[config.mk]
export PLATFORM = asap7
export DESIGN_NAME = led_bank_arbiter
export DESIGN_NICKNAME = d
export VERILOG_FILES = /design/src/rtl/led_bank_arbiter.sv
export SDC_FILE = /design/constraint.sdc
export NUM_CORES = 1
export LEC_CHECK = 0
export BUFFER_PORTS_ARGS = -buffer_cell BUFx2_ASAP7_75t_R
export CAP_MARGIN = 20
export CORE_MARGIN = 2.5
export CORE_UTILIZATION = 63
export CORNER = TC
export DETAILED_ROUTE_END_ITERATION = 12
export PLACE_DENSITY = 0.88
export SLEW_MARGIN = 5
export SYNTH_ARGS = -nofsm -noshare
export SYNTH_HDL_FRONTEND = slang
export SYNTH_SLANG_ARGS = --single-unit
[constraint.sdc]
# times in ps, capacitances in fF
create_clock -name clk -period 790 [get_ports clk]
set_input_delay 118.5 -clock clk [delete_from_list [all_inputs] [get_ports clk]]
set_output_delay 118.5 -clock clk [all_outputs]
set_load 1 [all_outputs]
[src/rtl/led_bank_arbiter.sv]
// rtl/led_bank_arbiter.sv - round-robin, tenure-bounded sharing of the LED bank between requesters
// Optional idle heartbeat display enabled by defining LED_ARB_HEARTBEAT_EN.
module led_bank_arbiter #(
  parameter int NREQ   = 4,
  parameter int WIDTH  = 8,
  parameter int TENURE = 1024,
  parameter int HB_W   = 26
) (
  input  logic                  clk,
  input  logic                  rst_n,
  input  logic [NREQ-1:0]       req,
  input  logic [NREQ*WIDTH-1:0] pat,
  output logic [NREQ-1:0]       grant,
  output logic [WIDTH-1:0]      leds,
  output logic                  busy
);

  localparam int IW = $clog2(NREQ);
  localparam int TW = $clog2(TENURE);
  localparam logic [TW-1:0] TEN_MAX = TW'(TENURE - 1);

  if (NREQ < 2 || NREQ > 8 || TENURE < 2 || HB_W < WIDTH) begin : g_param_check
    $error("led_bank_arbiter: parameter out of range");
  end

  typedef enum logic {S_IDLE = 1'b0, S_OWNED = 1'b1} state_t;

  state_t             r_state;
  logic [IW-1:0]      r_owner;
  logic [IW-1:0]      r_rr;
  logic [TW-1:0]      r_ten;
  logic [NREQ-1:0]    r_grant;
  logic [WIDTH-1:0]   r_leds;
  logic               r_busy;

  logic [NREQ-1:0]    w_others;
  logic               w_idle_hit;
  logic [IW-1:0]      w_idle_idx;
  logic               w_next_hit;
  logic [IW-1:0]      w_next_idx;
  logic               w_own_req;
  logic [WIDTH-1:0]   w_own_pat;
  logic [WIDTH-1:0]   w_idle_pat;
  logic [WIDTH-1:0]   w_next_pat;
  logic [WIDTH-1:0]   w_idle_leds;
  logic [IW-1:0]      w_owner_inc;
  logic               w_ten_full;

  function automatic logic [IW-1:0] wrap_add(input logic [IW-1:0] base, input int off);
    int s;
    s = int'(base) + off;
    if (s >= NREQ) s = s - NREQ;
    return IW'(s);
  endfunction

  function automatic logic [NREQ-1:0] onehot(input logic [IW-1:0] idx);
    logic [NREQ-1:0] v;
    v      = '0;
    v[idx] = 1'b1;
    return v;
  endfunction

  // Two circular priority searches: from rr when idle, and from owner+1
  // (owner excluded, so it comes last) for release and preemption.
  always_comb begin
    w_others          = req;
    w_others[r_owner] = 1'b0;
    w_idle_hit        = 1'b0;
    w_idle_idx        = r_rr;
    for (int k = 0; k < NREQ; k++) begin
      if (!w_idle_hit && req[wrap_add(r_rr, k)]) begin
        w_idle_hit = 1'b1;
        w_idle_idx = wrap_add(r_rr, k);
      end
    end
    w_next_hit = 1'b0;
    w_next_idx = r_owner;
    for (int k = 1; k < NREQ; k++) begin
      if (!w_next_hit && w_others[wrap_add(r_owner, k)]) begin
        w_next_hit = 1'b1;
        w_next_idx = wrap_add(r_owner, k);
      end
    end
  end

  assign w_own_req   = req[r_owner];
  assign w_own_pat   = pat[int'(r_owner) * WIDTH +: WIDTH];
  assign w_idle_pat  = pat[int'(w_idle_idx) * WIDTH +: WIDTH];
  assign w_next_pat  = pat[int'(w_next_idx) * WIDTH +: WIDTH];
  assign w_owner_inc = wrap_add(r_owner, 1);
  assign w_ten_full  = (r_ten == TEN_MAX);

`ifdef LED_ARB_HEARTBEAT_EN
  logic [HB_W-1:0] r_hb;
  logic [HB_W-1:0] w_hb_next;

  assign w_hb_next   = r_hb + {{(HB_W-1){1'b0}}, 1'b1};
  // Idle display tracks the counter value written on the same edge.
  assign w_idle_leds = w_hb_next[HB_W-1 -: WIDTH];

  always_ff @(posedge clk or negedge rst_n) begin
    if (!rst_n) r_hb <= '0;
    else        r_hb <= w_hb_next;
  end
`else
  assign w_idle_leds = '0;
`endif

  always_ff @(posedge clk or negedge rst_n) begin
    if (!rst_n) begin
      r_state <= S_IDLE;
      r_owner <= '0;
      r_rr    <= '0;
      r_ten   <= '0;
      r_grant <= '0;
      r_leds  <= '0;
      r_busy  <= 1'b0;
    end else begin
      case (r_state)
        S_IDLE: begin
          if (w_idle_hit) begin
            r_state <= S_OWNED;
            r_owner <= w_idle_idx;
            r_grant <= onehot(w_idle_idx);
            r_busy  <= 1'b1;
            r_ten   <= '0;
            r_leds  <= w_idle_pat;
          end else begin
            r_leds  <= w_idle_leds;
          end
        end
        S_OWNED: begin
          if (!w_own_req) begin
            // Release wins over a coincident tenure expiry.
            r_rr <= w_owner_inc;
            if (w_next_hit) begin
              r_owner <= w_next_idx;
              r_grant <= onehot(w_next_idx);
              r_ten   <= '0;
              r_leds  <= w_next_pat;
            end else begin
              r_state <= S_IDLE;
              r_grant <= '0;
              r_busy  <= 1'b0;
              r_ten   <= '0;
              r_leds  <= w_idle_leds;
            end
          end else if (w_ten_full && w_next_hit) begin
            r_owner <= w_next_idx;
            r_grant <= onehot(w_next_idx);
            r_ten   <= '0;
            r_leds  <= w_next_pat;
          end else begin
            if (!w_ten_full) r_ten <= r_ten + TW'(1);
            r_leds <= w_own_pat;
          end
        end
        default: r_state <= S_IDLE;
      endcase
    end
  end

  assign grant = r_grant;
  assign leds  = r_leds;
  assign busy  = r_busy;

endmodule

-- After elaboration in Yosys (flattened, before gate mapping)
Cells that the tools add are included.
- register bits after elaboration: 28
- input port bits: 38
- output and inout port bits: 13
- logic and storage cells: 145
- add/sub/neg operators: 14
- $lt $le $gt $ge: 20
- eq/ne operators: 7
- shift operators: 3
- muxes and demuxes: 71
- bitwise logic cells: 4
- reductions and logical operators: 19
- operator list (cell ; number):
    $shiftx A32 B6 Y8 ; 3
    $mux W10 ; 4
    $mux W2 ; 18
    $mux W8 ; 4
    $lt A2 B3 Y1 const B ; 10
    $mux W1 ; 24
    $pmux W10 S2 ; 1
    $ge A3 B3 Y1 const B ; 6
    $bmux W1 S2 ; 8
    $mux W4 ; 4
    $pmux W8 S2 ; 1
    $sub A2 B1 Y2 const B ; 7
    $add A2 B2 Y3 const B ; 4
    $add A10 B1 Y10 const B ; 1
    $eq A10 B10 Y1 const B ; 1
    $logic_and A1 B1 Y1 ; 9
    $pmux W4 S2 ; 1
    $add A2 B1 Y3 const B ; 2
    $demux W1 S2 ; 3
    $ge A2 B1 Y1 const B ; 3
    $ne A2 B2 Y1 const B ; 3
    $reduce_and A2 Y1 ; 3
    $reduce_and A3 Y1 ; 2
    $logic_not A1 Y1 ; 5
    other kinds (9) ; 11

-- Depth between registers and ports, before layout
Gate-level depths: netlist (run 1).
- depth in word-level cells: 22
- mapped depth: 9
- depth with buffers taken out: 6

-- Worst setup path after synthesis (run 1)
No wires, ideal clock.
- kind: in2reg
- start: input port req[1]
- end: register r_leds[6], in the netlist leds[6]
- setup time: 19.0 ps
- arrival: 358.9 ps
- data required time: 771.0 ps
- slack: 412.1 ps
- stages: 8
- path buffers: 2
- cell sequence: BUFx2 > AND2x2 > OR3x1 > NAND2x1 > BUFx2 > AO211x2 > OA211x2 > AO211x2
- longest elaborated chain between the ends: 15
- elaborated cells between the ends (all ways): 49
- classes of those cells: shift: 2; mux: 35; bitwise: 1; reduce/logical: 11
- ends and longest elaborated chain (what ; line ; RTL):
    start, declared ; 11 ; input logic [NREQ-1:0] req,
    $bmux W1 S2 ; 71 ; if (!w_idle_hit && req[wrap_add(r_rr, k)]) begin
    $mux W1 (not written as such) ; 71 ;
    $mux W1 ; 71 ;
    $logic_not A1 Y1 ; 71 ;
    $logic_and A1 B1 Y1 ; 71 ;
    $mux W1 ; 71 ;
    $logic_not A1 Y1 ; 71 ;
    $logic_and A1 B1 Y1 ; 71 ;
    $mux W1 ; 71 ;
    $logic_not A1 Y1 ; 71 ;
    $logic_and A1 B1 Y1 ; 71 ;
    $mux W2 ; 71 ;
    $shiftx A32 B6 Y8 ; 88 ; assign w_idle_pat = pat[int'(w_idle_idx) * WIDTH +: WIDTH];
    $mux W8 ; 121 ; if (w_idle_hit) begin
    $pmux W8 S2 * ; 119 ; case (r_state)
    end signal, assigned ; 127 ; r_leds <= w_idle_pat;
    end signal, assigned ; 129 ; r_leds <= w_idle_leds;
    end signal, assigned ; 140 ; r_leds <= w_next_pat;
    end, declared ; 33 ; logic [WIDTH-1:0] r_leds;
Mark *: on every way between the ends. The rest lies on a longest branch, timed or not. The select of a mux whose other input is x is not followed.
A chain may end at the register's enable or synchronous reset.

-- Worst setup path in the final report (run 1)
- start: register r_owner[0]
- end: register r_leds[6], in the netlist leds[6]
- longest elaborated chain between the ends: 19
- elaborated cells between the ends (all ways): 44
- classes of those cells: add/sub: 6; order compare: 5; shift: 2; mux: 23; bitwise: 2; reduce/logical: 6
- ends and longest elaborated chain (what ; line ; RTL):
    start, declared ; 29 ; logic [IW-1:0] r_owner;
    start signal, assigned ; 123 ; r_owner <= w_idle_idx;
    start signal, assigned ; 137 ; r_owner <= w_next_idx;
    start signal, assigned ; 149 ; r_owner <= w_next_idx;
    $lt A2 B3 Y1 (not written as such) / $ge A2 B1 Y1 (equally long branches) ; 67 ; w_others[r_owner] = 1'b0;
    $logic_and A1 B1 Y1 (not written as such) ; 67 ;
    $mux W1 (not written as such) ; 67 ;
    $demux W1 S2 ; 67 ;
    $not A4 Y4 (no source line) ; - ;
    $and A4 B4 Y4 (no source line) ; - ;
    $bmux W1 S2 ; 79 ; if (!w_next_hit && w_others[wrap_add(r_owner, k)]) begin
    $mux W1 (not written as such) ; 79 ;
    [3 not listed] ; - ;
    $mux W1 ; 79 ;
    $logic_not A1 Y1 ; 79 ;
    $logic_and A1 B1 Y1 ; 79 ;
    $mux W2 / $mux W1 (equally long branches) ; 79 ;
    $shiftx A32 B6 Y8 / $logic_and A1 B1 Y1 (equally long branches) ; 89, 148 ;
    $mux W8 (on tied branches) ; 136, 148 ;
    $mux W8 * ; 133 ; if (!w_own_req) begin
    $pmux W8 S2 * ; 119 ;
Marked as above.

==> results.json, run 1 <==
{
  "final.min_clock_period_ps": 506,
  "vias_per_cell": 7.87,
  "num_antenna_cells": 0,
  "overflow": 0,
  "drtAntennaViolNets": 0,
  "synth-seq-cells": 28,
  "ctsResizeCount": 0,
  "synthCells": 346,
  "finalSetupViolCount": 0,
  "pin_count": 51,
  "syn-cell-area_um2": 41.4,
  "nets": 440,
  "wl_m4_um": 147,
  "finClkSkew_ps": 6.62,
  "max_freq_mhz": 1970,
  "die_area_um2": 172,
  "ir_worst_vdd_uv": 2160,
  "multi_input_area_um2": 27.5,
  "cts_tree": "built",
  "relSlewSlack": 0.292,
  "drive_gt1_frac": 0.424,
  "finalPower_w": 0.000340,
  "fin_hold_ws_ps": 65.1,
  "cts.sinks": 28,
  "grt_max_degree": 31,
  "coreArea_um2": 63.0,
  "worst_setup_path_end_kind": "flop",
  "fp-row-count": 29,
  "synthXorXnorAreaFrac": 0.00774,
  "cts-root-buf": "BUFx2",
  "wl_per_cell_um": 2.17,
  "drc": 0,
  "stdcell_area_um2": 46.3,
  "regArea_um2": 10.6,
  "path_class": "reg2reg",
  "yosys.area_share.simple": 0.259,
  "cts_setup_buffers": 0,
  "hp-class": "reg2reg",
  "rsz0062_at_grt": "false",
  "final_util": 0.734,
  "die_w_um": 13.1,
  "grt_util_all_layers": 0.0690,
  "num_vias": 3613,
  "yosysSeqAreaShare": 0.256,
  "start_util": 0.657,
  "wl_m2_um": 337,
  "synth_compound_area_frac": 0.393,
  "yosysWarnings": 1,
  "place_congestion": 0.582,
  "cap_violations": 0,
  "clock_latency_ps": 55,
  "cp_max_fo": 30,
  "synth_comb_area_leader": "compound AO/OA/AOI/OAI gates",
  "dr.pass1.iters": 4,
  "ys_types": 33,
  "clockBufferDepth": 2,
  "drv_slew": 0,
  "cp.required_ps": 837,
  "syn_to_final_growth_pct": 11.7,
  "die_y_um": 13.1,
  "first_iter_violations": 102,
  "post_dp_cell_area_um2": 46.0,
  "clk_pin_slew_ps": 54,
  "postSynthAreaPerCell_um2": 0.120,
  "numPortBuffers": 50,
  "hold_viol": 0,
  "grt_pass1_wl_um": 1550,
  "power.density_nw_per_um2": 7350,
  "synthArstFlopShare": 1.00,
  "htree_levels": 1,
  "wl_m3_um": 452,
  "tightest_slew_ps": 227,
  "numCtsBuffers": 3,
  "ys.flop_type": "DFFASRHQNx1",
  "wl_um": 995,
  "cp-start-kind": "flop",
  "cts_hold_buf": 0,
  "synth-adder-area-share": 0.00317,
  "fillers": 344,
  "post-route-period-util": 0.641,
  "arrival_ps": 553,
  "dp_hpwl_um": 723,
  "grt_pass1_vias": 3175,
  "tns_ps": 0,
  "status": "finished, final reports clean",
  "leakagePower_nw": 33.0
}
-- registers in the layout (all words and copies together), names as in the netlist --
signal   cells
r_ten       10
leds         8
grant        4
r_owner      2
r_rr         2
busy         1
r_state      1
-- power by group --
part | switching (W) | internal, W | total [W]
combinational | 0.000114 | 0.000125 | 0.000239
sequential | 0.0000211 | 0.0000617 | 0.0000828
clock | 0.0000139 | 0.00000456 | 0.0000184
total | 0.000149 | 0.000191 | 0.000340
-- critical path: stages, from the launching register on --
cell	delay [ps]
DFFASRHQNx1	149
AND2x2	58
OR3x1	70
NAND2x1	108
AO211x2	52
OA211x2	27
AO211x2	24
-- kinds of logic (layout without fill, tap and decap cells) --
kind of cell	Yosys count	in the layout
compound gates	140	140
xor+xnor	2	2
buf+inv	56	84
fa+ha+maj	1	1
flops	28	28
simple gates	118	118
other cells	1	28
-- per-layer routing --
layer | vias up | share of wire | GRT usage
M1 | 1335 | - | -
M2 | 1905 | 0.34 | 0.161
M3 | 336 | 0.45 | 0.129
M4 | 37 | 0.15 | 0.0194
M5 | 0 | 0.057 | 0.0277
M6 | 0 | 0 | 0
M7 | - | 0 | 0
-- cells in the final DEF (no fill, tap or decap), drive strengths merged, types with 2 or more instances in the layout --
master,count
AND2,23
AND3,33
AND4,2
AO21,37
AO211,9
AO22,2
AO32,3
AOI21,7
AOI211,3
BUF,53
DFFASRHQN,28
INV,31
NAND2,13
NOR2,9
NOR3,2
OA21,43
OA211,20
OA31,2
OA33,3
OAI21,7
OAI22,2
OR2,12
OR3,13
OR4,9
OR5,2
TIEHI,28
-- final cells by class --
type | count | share of cell area
Clock buffer | 3 | 0.00473
Tap cell | 58 | 0.0366
Timing Repair Buffer | 50 | 0.0788
Clock inverter | 1 | 0.00158
Inverter | 30 | 0.0284
Tie cell | 28 | 0.0265
Sequential cell | 28 | 0.229
Multi-Input combinational cell | 261 | 0.594
-- worst paths after layout --
kind                                         from                    to  slack [ps]  depth (start not counted)
min                          r_ten[9]$_DFFE_PN0P_  r_ten[9]$_DFFE_PN0P_          65                          1
max reg2reg                r_owner[0]$_DFFE_PN0P_     leds[6]$_DFF_PN0_         284                          6
min reg2reg                  r_ten[9]$_DFFE_PN0P_  r_ten[9]$_DFFE_PN0P_          65                          1
max in group asynchronous                   rst_n   r_rr[0]$_DFFE_PN0P_         683                          1
min in group asynchronous                   rst_n  grant[1]$_DFFE_PN0P_          75                          1
max                        r_owner[0]$_DFFE_PN0P_     leds[6]$_DFF_PN0_         284                          6
-- per-stage QoR --
stage / setup WS, ps / std cells
final: 284 / 459
after detailed placement: 296 / 455
after global placement: 302 / 455
after floorplan: 412 / 373
after global routing: 271 / 459
after CTS: 292 / 459
-- synthesized netlist by cell type (3+ instances only) --
| cell type | number | area share |
|---|---|---|
| AND3x1 | 33 | 0.070 |
| AO21x1 | 37 | 0.078 |
| AO32x1 | 3 | 0.0084 |
| INVx1 | 30 | 0.032 |
| NAND2x1 | 13 | 0.027 |
| OR4x1 | 9 | 0.022 |
| AO211x2 | 9 | 0.051 |
| NOR2x1 | 8 | 0.017 |
| AOI211x1 | 3 | 0.013 |
| AOI21x1 | 7 | 0.020 |
| OA21x2 | 43 | 0.11 |
| OAI21x1 | 7 | 0.020 |
| AND2x2 | 23 | 0.049 |
| BUFx2 | 25 | 0.044 |
| OA33x2 | 3 | 0.011 |
| DFFASRHQNx1 | 28 | 0.26 |
| OR3x1 | 13 | 0.027 |
| OR2x2 | 12 | 0.025 |
| OA211x2 | 20 | 0.056 |
(Power assumes the default switching activity.)
==> run 2, diff against run 1 <==
Settings changed: CORE_UTILIZATION 63 to 58, PLACE_DENSITY 0.88 to 0.83.
Clock period 790 ps to 489 ps, I/O delays scaled along.
==> run 2 against run 1 <==
Total power grew 63%. Cell count grew 1.5%. Critical path type unchanged. Sequential share of layout area shrank 0.24 points. Sequential power grew 47%. Clock-buffer cell count is the same. Maximum frequency grew 26%. Highest routed layer unchanged.
==> results.json, run 2 (synthesis results as in run 1) <==
{
  "clockBufferDepth": 2,
  "path_cells": "OR4x1, OR5x1, OR3x1, OA21x2, OA211x2, OR4x1",
  "finalSetupViolCount": 0,
  "drc": 0,
  "tightest_slew_ps": 166,
  "numCtsBuffers": 3,
  "die_area_um2": 181,
  "p_seq_frac": 0.221,
  "worst_setup_path_end_kind": "flop",
  "wl_m2_um": 352,
  "cp_max_fo": 16,
  "die_w_um": 13.5,
  "post_dp_cell_area_um2": 46.5,
  "largest_reg_flops": 10,
  "rsz0062_at_grt": "false",
  "power.density_nw_per_um2": 11900,
  "p_clk_frac": 0.054,
  "grt_pass1_vias": 3150,
  "crit_slowest_cell": "DFFASRHQNx1",
  "stdcell_area_um2": 46.8,
  "htree_levels": 1,
  "cp_top_family": "simple AND/OR/NAND/NOR gates",
  "hp-class": "in2async",
  "p_sw_frac": 0.436,
  "wl_m4_um": 139,
  "cts-root-buf": "BUFx2",
  "pin_count": 51,
  "wl_m3_um": 455,
  "finalPower_w": 0.000554,
  "wl_per_cell_um": 2.16,
  "cts_tree": "built",
  "crit_top_cell": "OR4x1",
  "status": "finished, final reports clean",
  "relSlewSlack": 0.482,
  "syn_to_final_growth_pct": 12.9,
  "cts.sinks": 28,
  "num_antenna_cells": 0,
  "slowest_delay_ps": 85,
  "finClkSkew_ps": 7.31,
  "grt_util_all_layers": 0.0660,
  "drtAntennaViolNets": 0,
  "first_iter_violations": 176,
  "ir_worst_vdd_uv": 2870,
  "cts_setup_buffers": 0,
  "drive_gt1_frac": 0.431,
  "dp_hpwl_um": 739,
  "nets": 445,
  "vias_per_cell": 7.49,
  "start_util": 0.611,
  "drv_slew": 0,
  "fin_hold_ws_ps": 29.9,
  "die_y_um": 13.5,
  "cap_violations": 0,
  "coreArea_um2": 67.8,
  "layout_common_cells": "BUFx2 (53), OA21x2 (43), AO21x1 (37), AND3x1 (33), INVx1 (30)",
  "switching_power_w": 0.000242,
  "largest_register": "r_ten",
  "wl_um": 1010,
  "numPortBuffers": 50,
  "overflow": 0,
  "path_class": "reg2reg",
  "fp-row-count": 30,
  "max_freq_mhz": 2480,
  "regToRegStartpoint": "r_ten[1]$_DFFE_PN0P_",
  "cp.required_ps": 546,
  "cts_hold_buf": 0,
  "path_buf_inv": 0,
  "clk_pin_slew_ps": 50,
  "ctsResizeCount": 0,
  "crit_start": "r_ten[1]$_DFFE_PN0P_",
  "clock_latency_ps": 56,
  "post-route-period-util": 0.823,
  "grt_max_degree": 29,
  "arrival_ps": 459,
  "place_congestion": 0.560,
  "grt_pass1_wl_um": 1580,
  "tns_ps": 0,
  "leakagePower_nw": 33.6,
  "dr.pass1.iters": 4,
  "final.min_clock_period_ps": 403,
  "final_common_cell": "BUFx2",
  "cp-start-kind": "flop",
  "hold_viol": 0,
  "p_int_w": 0.000313,
  "num_vias": 3492,
  "p_comb_frac": 0.725
}
## run 2: changes by cell type in the layout (fill, tap and decap cells not counted)
cell,previous run,this run
BUFx3,0,5
## run 2: layout make-up
class	instances	area [um2]
multi-input combinational	261	27.5
tie	28	1.22
inverter	30	1.31
tap	60	1.75
timing repair buffer	55	4.08
clock buffer	3	0.219
clock inverter	1	0.0729
sequential	28	10.6
fill	400	21.0
## run 2: power groups by stage
stage	sequential [W]	clock [W]	combinational [W]
6_report	0.000122	0.0000301	0.000402
5_1_grt	0.000125	0.0000318	0.000420
4_1_cts	0.000122	0.0000301	0.000402
3_5_place_dp	0.000125	0	0.000400
3_3_place_gp	0.000124	0	0.000396
2_1_floorplan	0.000117	0	0.000359
## run 2: path summary, 6_finish.rpt
kind,end,slack [ps],cells past startpoint
max in group asynchronous,r_rr[0]$_DFFE_PN0P_,428,1
worst min-delay path,r_ten[0]$_DFFE_PN0P_,30,1
worst max register to register,leds[0]$_DFF_PN0_,86,6
worst min register to register,r_ten[9]$_DFFE_PN0P_,64,1
min in group clk,leds[6]$_DFF_PN0_,61,3
worst max-delay path,leds[0]$_DFF_PN0_,86,6
## run 2: worst register-to-register path: stages (launching register included)
cell and delay [ps]:
DFFASRHQNx1 85, OR4x1 57, OR5x1 67, OR3x1 47
OA21x2 53, OA211x2 60, OR4x1 36
## run 2: stage by stage
stage	cells	setup slack [ps]	utilization
6_report	466	86.4	0.690
5_1_grt	466	73.4	0.690
4_1_cts	466	91.6	0.690
3_5_place_dp	462	96.8	0.685
3_3_place_gp	462	98.0	0.685
2_1_floorplan	373	120	-
## run 2: metal layers
metal | part of all wire | vias to the layer above | global-route usage
M5 | 0.059 | 0 | 0.0280
M3 | 0.45 | 294 | 0.123
M4 | 0.14 | 37 | 0.0185
M7 | 0 | - | 0
M6 | 0 | 0 | 0
M2 | 0.35 | 1816 | 0.152
M1 | - | 1345 | -
==> run 3, diff against run 2 <==
Settings changed: ABC_AREA set to 1, CORE_UTILIZATION 58 to 54, PLACE_DENSITY 0.83 to 0.79.
Clock period 489 ps to 360 ps, I/O delays scaled along.
==> run 3 against run 2 <==
The flow now finishes with violations (negative setup slack). Synthesized area rose by 30%. Cell count rose by 44%. Register-to-register slack worse by 100 ps. Synthesized cell count up 37%. Sequential cell count stayed put. Global-route usage about the same. Non-clock buffer count rose by 58. First-iteration DRC count shrank 56%. Core utilization grew 0.40 points. Design area is 43% higher.
==> results.json, run 3 <==
{
  "setup_ws_ps": -14.4,
  "syn-cell-area_um2": 54.0,
  "clk_pin_slew_ps": 51,
  "numPortBuffers": 50,
  "wl_per_cell_um": 1.84,
  "synth-seq-cells": 28,
  "synth_compound_area_frac": 0.393,
  "rsz0062_at_grt": "true",
  "grt_max_degree": 29,
  "grt_util_all_layers": 0.0657,
  "drc": 0,
  "hold_viol": 0,
  "postSynthAreaPerCell_um2": 0.114,
  "yosys.area_share.simple": 0.289,
  "clock_latency_ps": 55,
  "multi_input_area_um2": 38.9,
  "fillers": 507,
  "cp_max_fo": 8,
  "cts_tree": "built",
  "synthXorXnorAreaFrac": 0.0208,
  "ys_types": 28,
  "coreArea_um2": 96.6,
  "yosysWarnings": 1,
  "status": "finished, violations left",
  "largest_reg_flops": 10,
  "die_area_um2": 225,
  "finalSetupViolCount": 13,
  "finClkSkew_ps": 6.49,
  "drv_slew": 0,
  "numCtsBuffers": 3,
  "num_antenna_cells": 0,
  "htree_levels": 1,
  "cp-start-kind": "flop",
  "tns_ps": -139,
  "first_iter_violations": 77,
  "clockBufferDepth": 2,
  "dr.pass1.iters": 4,
  "overflow": 0,
  "hp-class": "in2async",
  "wl_m3_um": 586,
  "dp_hpwl_um": 1030,
  "cts_hold_buf": 0,
  "cp.required_ps": 397,
  "cts.sinks": 28,
  "yosysMostFrequentCell": "OAI21x1",
  "wl_m4_um": 150,
  "die_w_um": 15.0,
  "cts-root-buf": "BUFx2",
  "yosysSeqAreaShare": 0.196,
  "worst_setup_path_end_kind": "flop",
  "wl_m2_um": 439,
  "synth_common_cells": "OAI21x1 (93), INVx1 (74), AOI21x1 (55)",
  "drive_gt1_frac": 0.290,
  "vias_per_cell": 6.74,
  "fp-row-count": 36,
  "ys.flop_type": "DFFASRHQNx1",
  "max_freq_mhz": 2670,
  "tightest_slew_ps": 128,
  "path_class": "reg2reg",
  "grt_pass1_wl_um": 2020,
  "place_congestion": 0.576,
  "num_vias": 4537,
  "regArea_um2": 10.6,
  "die_y_um": 15.0,
  "synth_area_leaders": "OAI21x1 (20%), DFFASRHQNx1 (20%), AOI21x1 (12%)",
  "pin_count": 51,
  "nets": 640,
  "synth_top_area_share": 0.201,
  "final_common_cell": "OAI21x1",
  "synth-adder-area-share": 0.00243,
  "grt_pass1_vias": 4311,
  "post-route-period-util": 1.04,
  "synthCells": 475,
  "arrival_ps": 411,
  "wl_um": 1240,
  "violations": "negative setup slack",
  "layout_common_cells": "OAI21x1 (93), INVx1 (70), AOI21x1 (55), BUFx2 (53), NOR2x1 (49)",
  "cap_violations": 0,
  "synth_comb_area_leader": "compound AO/OA/AOI/OAI gates",
  "yosysTopAreaCell": "OAI21x1",
  "start_util": 0.559,
  "relSlewSlack": 0.601,
  "final.min_clock_period_ps": 374,
  "largest_register": "r_ten",
  "synthArstFlopShare": 1.00,
  "syn_to_final_growth_pct": 24.0,
  "drtAntennaViolNets": 0
}
==> run 3: cell count changes after synthesis, sizes merged, moves of 9 or more <==
| cell | delta |
|---|---|
| OAI21 | +86 |
| AOI21 | +48 |
| INV | +48 |
| NOR2 | +44 |
| NAND2 | +42 |
| OA21 | -42 |
| AND3 | -25 |
| AO21 | -25 |
| OA211 | -20 |
| NAND3 | +13 |
| OR2 | -12 |
| OR3 | -11 |
| AO211 | -9 |
| OR4 | -9 |
==> run 3: final timing paths <==
check / start / endpoint / slack [ps] / depth (start not counted)
setup / recovery: r_rr[0]$_DFFE_PN0P_ / leds[6]$_DFF_PN0_ / -14 / 14
hold / removal: rst_n / r_ten[1]$_DFFE_PN0P_ / 10 / 1
setup reg to reg: r_rr[0]$_DFFE_PN0P_ / leds[6]$_DFF_PN0_ / -14 / 14
hold reg to reg: r_ten[3]$_DFFE_PN0P_ / r_ten[3]$_DFFE_PN0P_ / 54 / 1
max in group asynchronous: rst_n / r_owner[0]$_DFFE_PN0P_ / 319 / 1
min in group clk: pat[24] / leds[0]$_DFF_PN0_ / 29 / 5
==> run 3: cell type report <==
class,instances,share of cell area
timing repair inverter,1,0.000871
tap,72,0.0313
multi-input combinational,349,0.581
clock buffer,3,0.00326
inverter,78,0.0531
sequential,28,0.158
timing repair buffer,113,0.152
tie,28,0.0183
clock inverter,1,0.00109
==> run 3: through the flow <==
| stage | util | area, um2 | std cells | setup WS [ps] | hold slack, ps |
|---|---|---|---|---|---|
| floorplan | - | 55.5 | 502 | -24.7 | 32.8 |
| global placement | 0.664 | 64.2 | 651 | -3.14 | 56.7 |
| detailed placement | 0.664 | 64.2 | 651 | -16.0 | 57.2 |
| CTS | 0.682 | 65.9 | 667 | -10.5 | 13.4 |
| global route | 0.694 | 67.0 | 673 | -26.5 | 10.3 |
| finish | 0.694 | 67.0 | 673 | -14.4 | 10.0 |
==> run 3: layer usage <==
metal  share of wire  vias to the layer above  track usage
M1                 -                     1788            -
M2              0.36                     2444        0.151
M3              0.47                      274        0.125
M4              0.12                       31       0.0200
M5             0.047                        0       0.0237
M6                 0                        0            0
M7                 0                        -            0
==> run 3: timing repair <==
action	4_1_cts	5_1_grt
endpoints found under the setup margin	20	23
gates resized for setup	9	9
pin swaps	21	14
endpoints found under the hold margin	0	0
setup buffers	10	6
cloned	2	0
==> run 3: worst max-delay path: stages (launching register included) <==
cell	delay (ps)
DFFASRHQNx1	90
BUFx3	31
XOR2x2	38
NAND2x1	12
NAND2x1	15
NAND2x1	15
INVx1	16
NAND2x1	17
BUFx3	22
OAI21x1	11
BUFx6f	29
NAND3x1	13
NAND2x1	14
OAI21x1	13
OAI21x1	15
==> run 3: cells by family after synthesis <==
family / Yosys count
adder cells (fa/ha/maj): 1
AO/OA/AOI/OAI: 181
AND/OR/NAND/NOR: 160
other: 1
flip-flops: 28
XOR/XNOR: 7
buffers and inverters: 97
Power of run 3 is not shown: default switching activity piles up to over one toggle a cycle in this logic, so the estimate is an artifact.
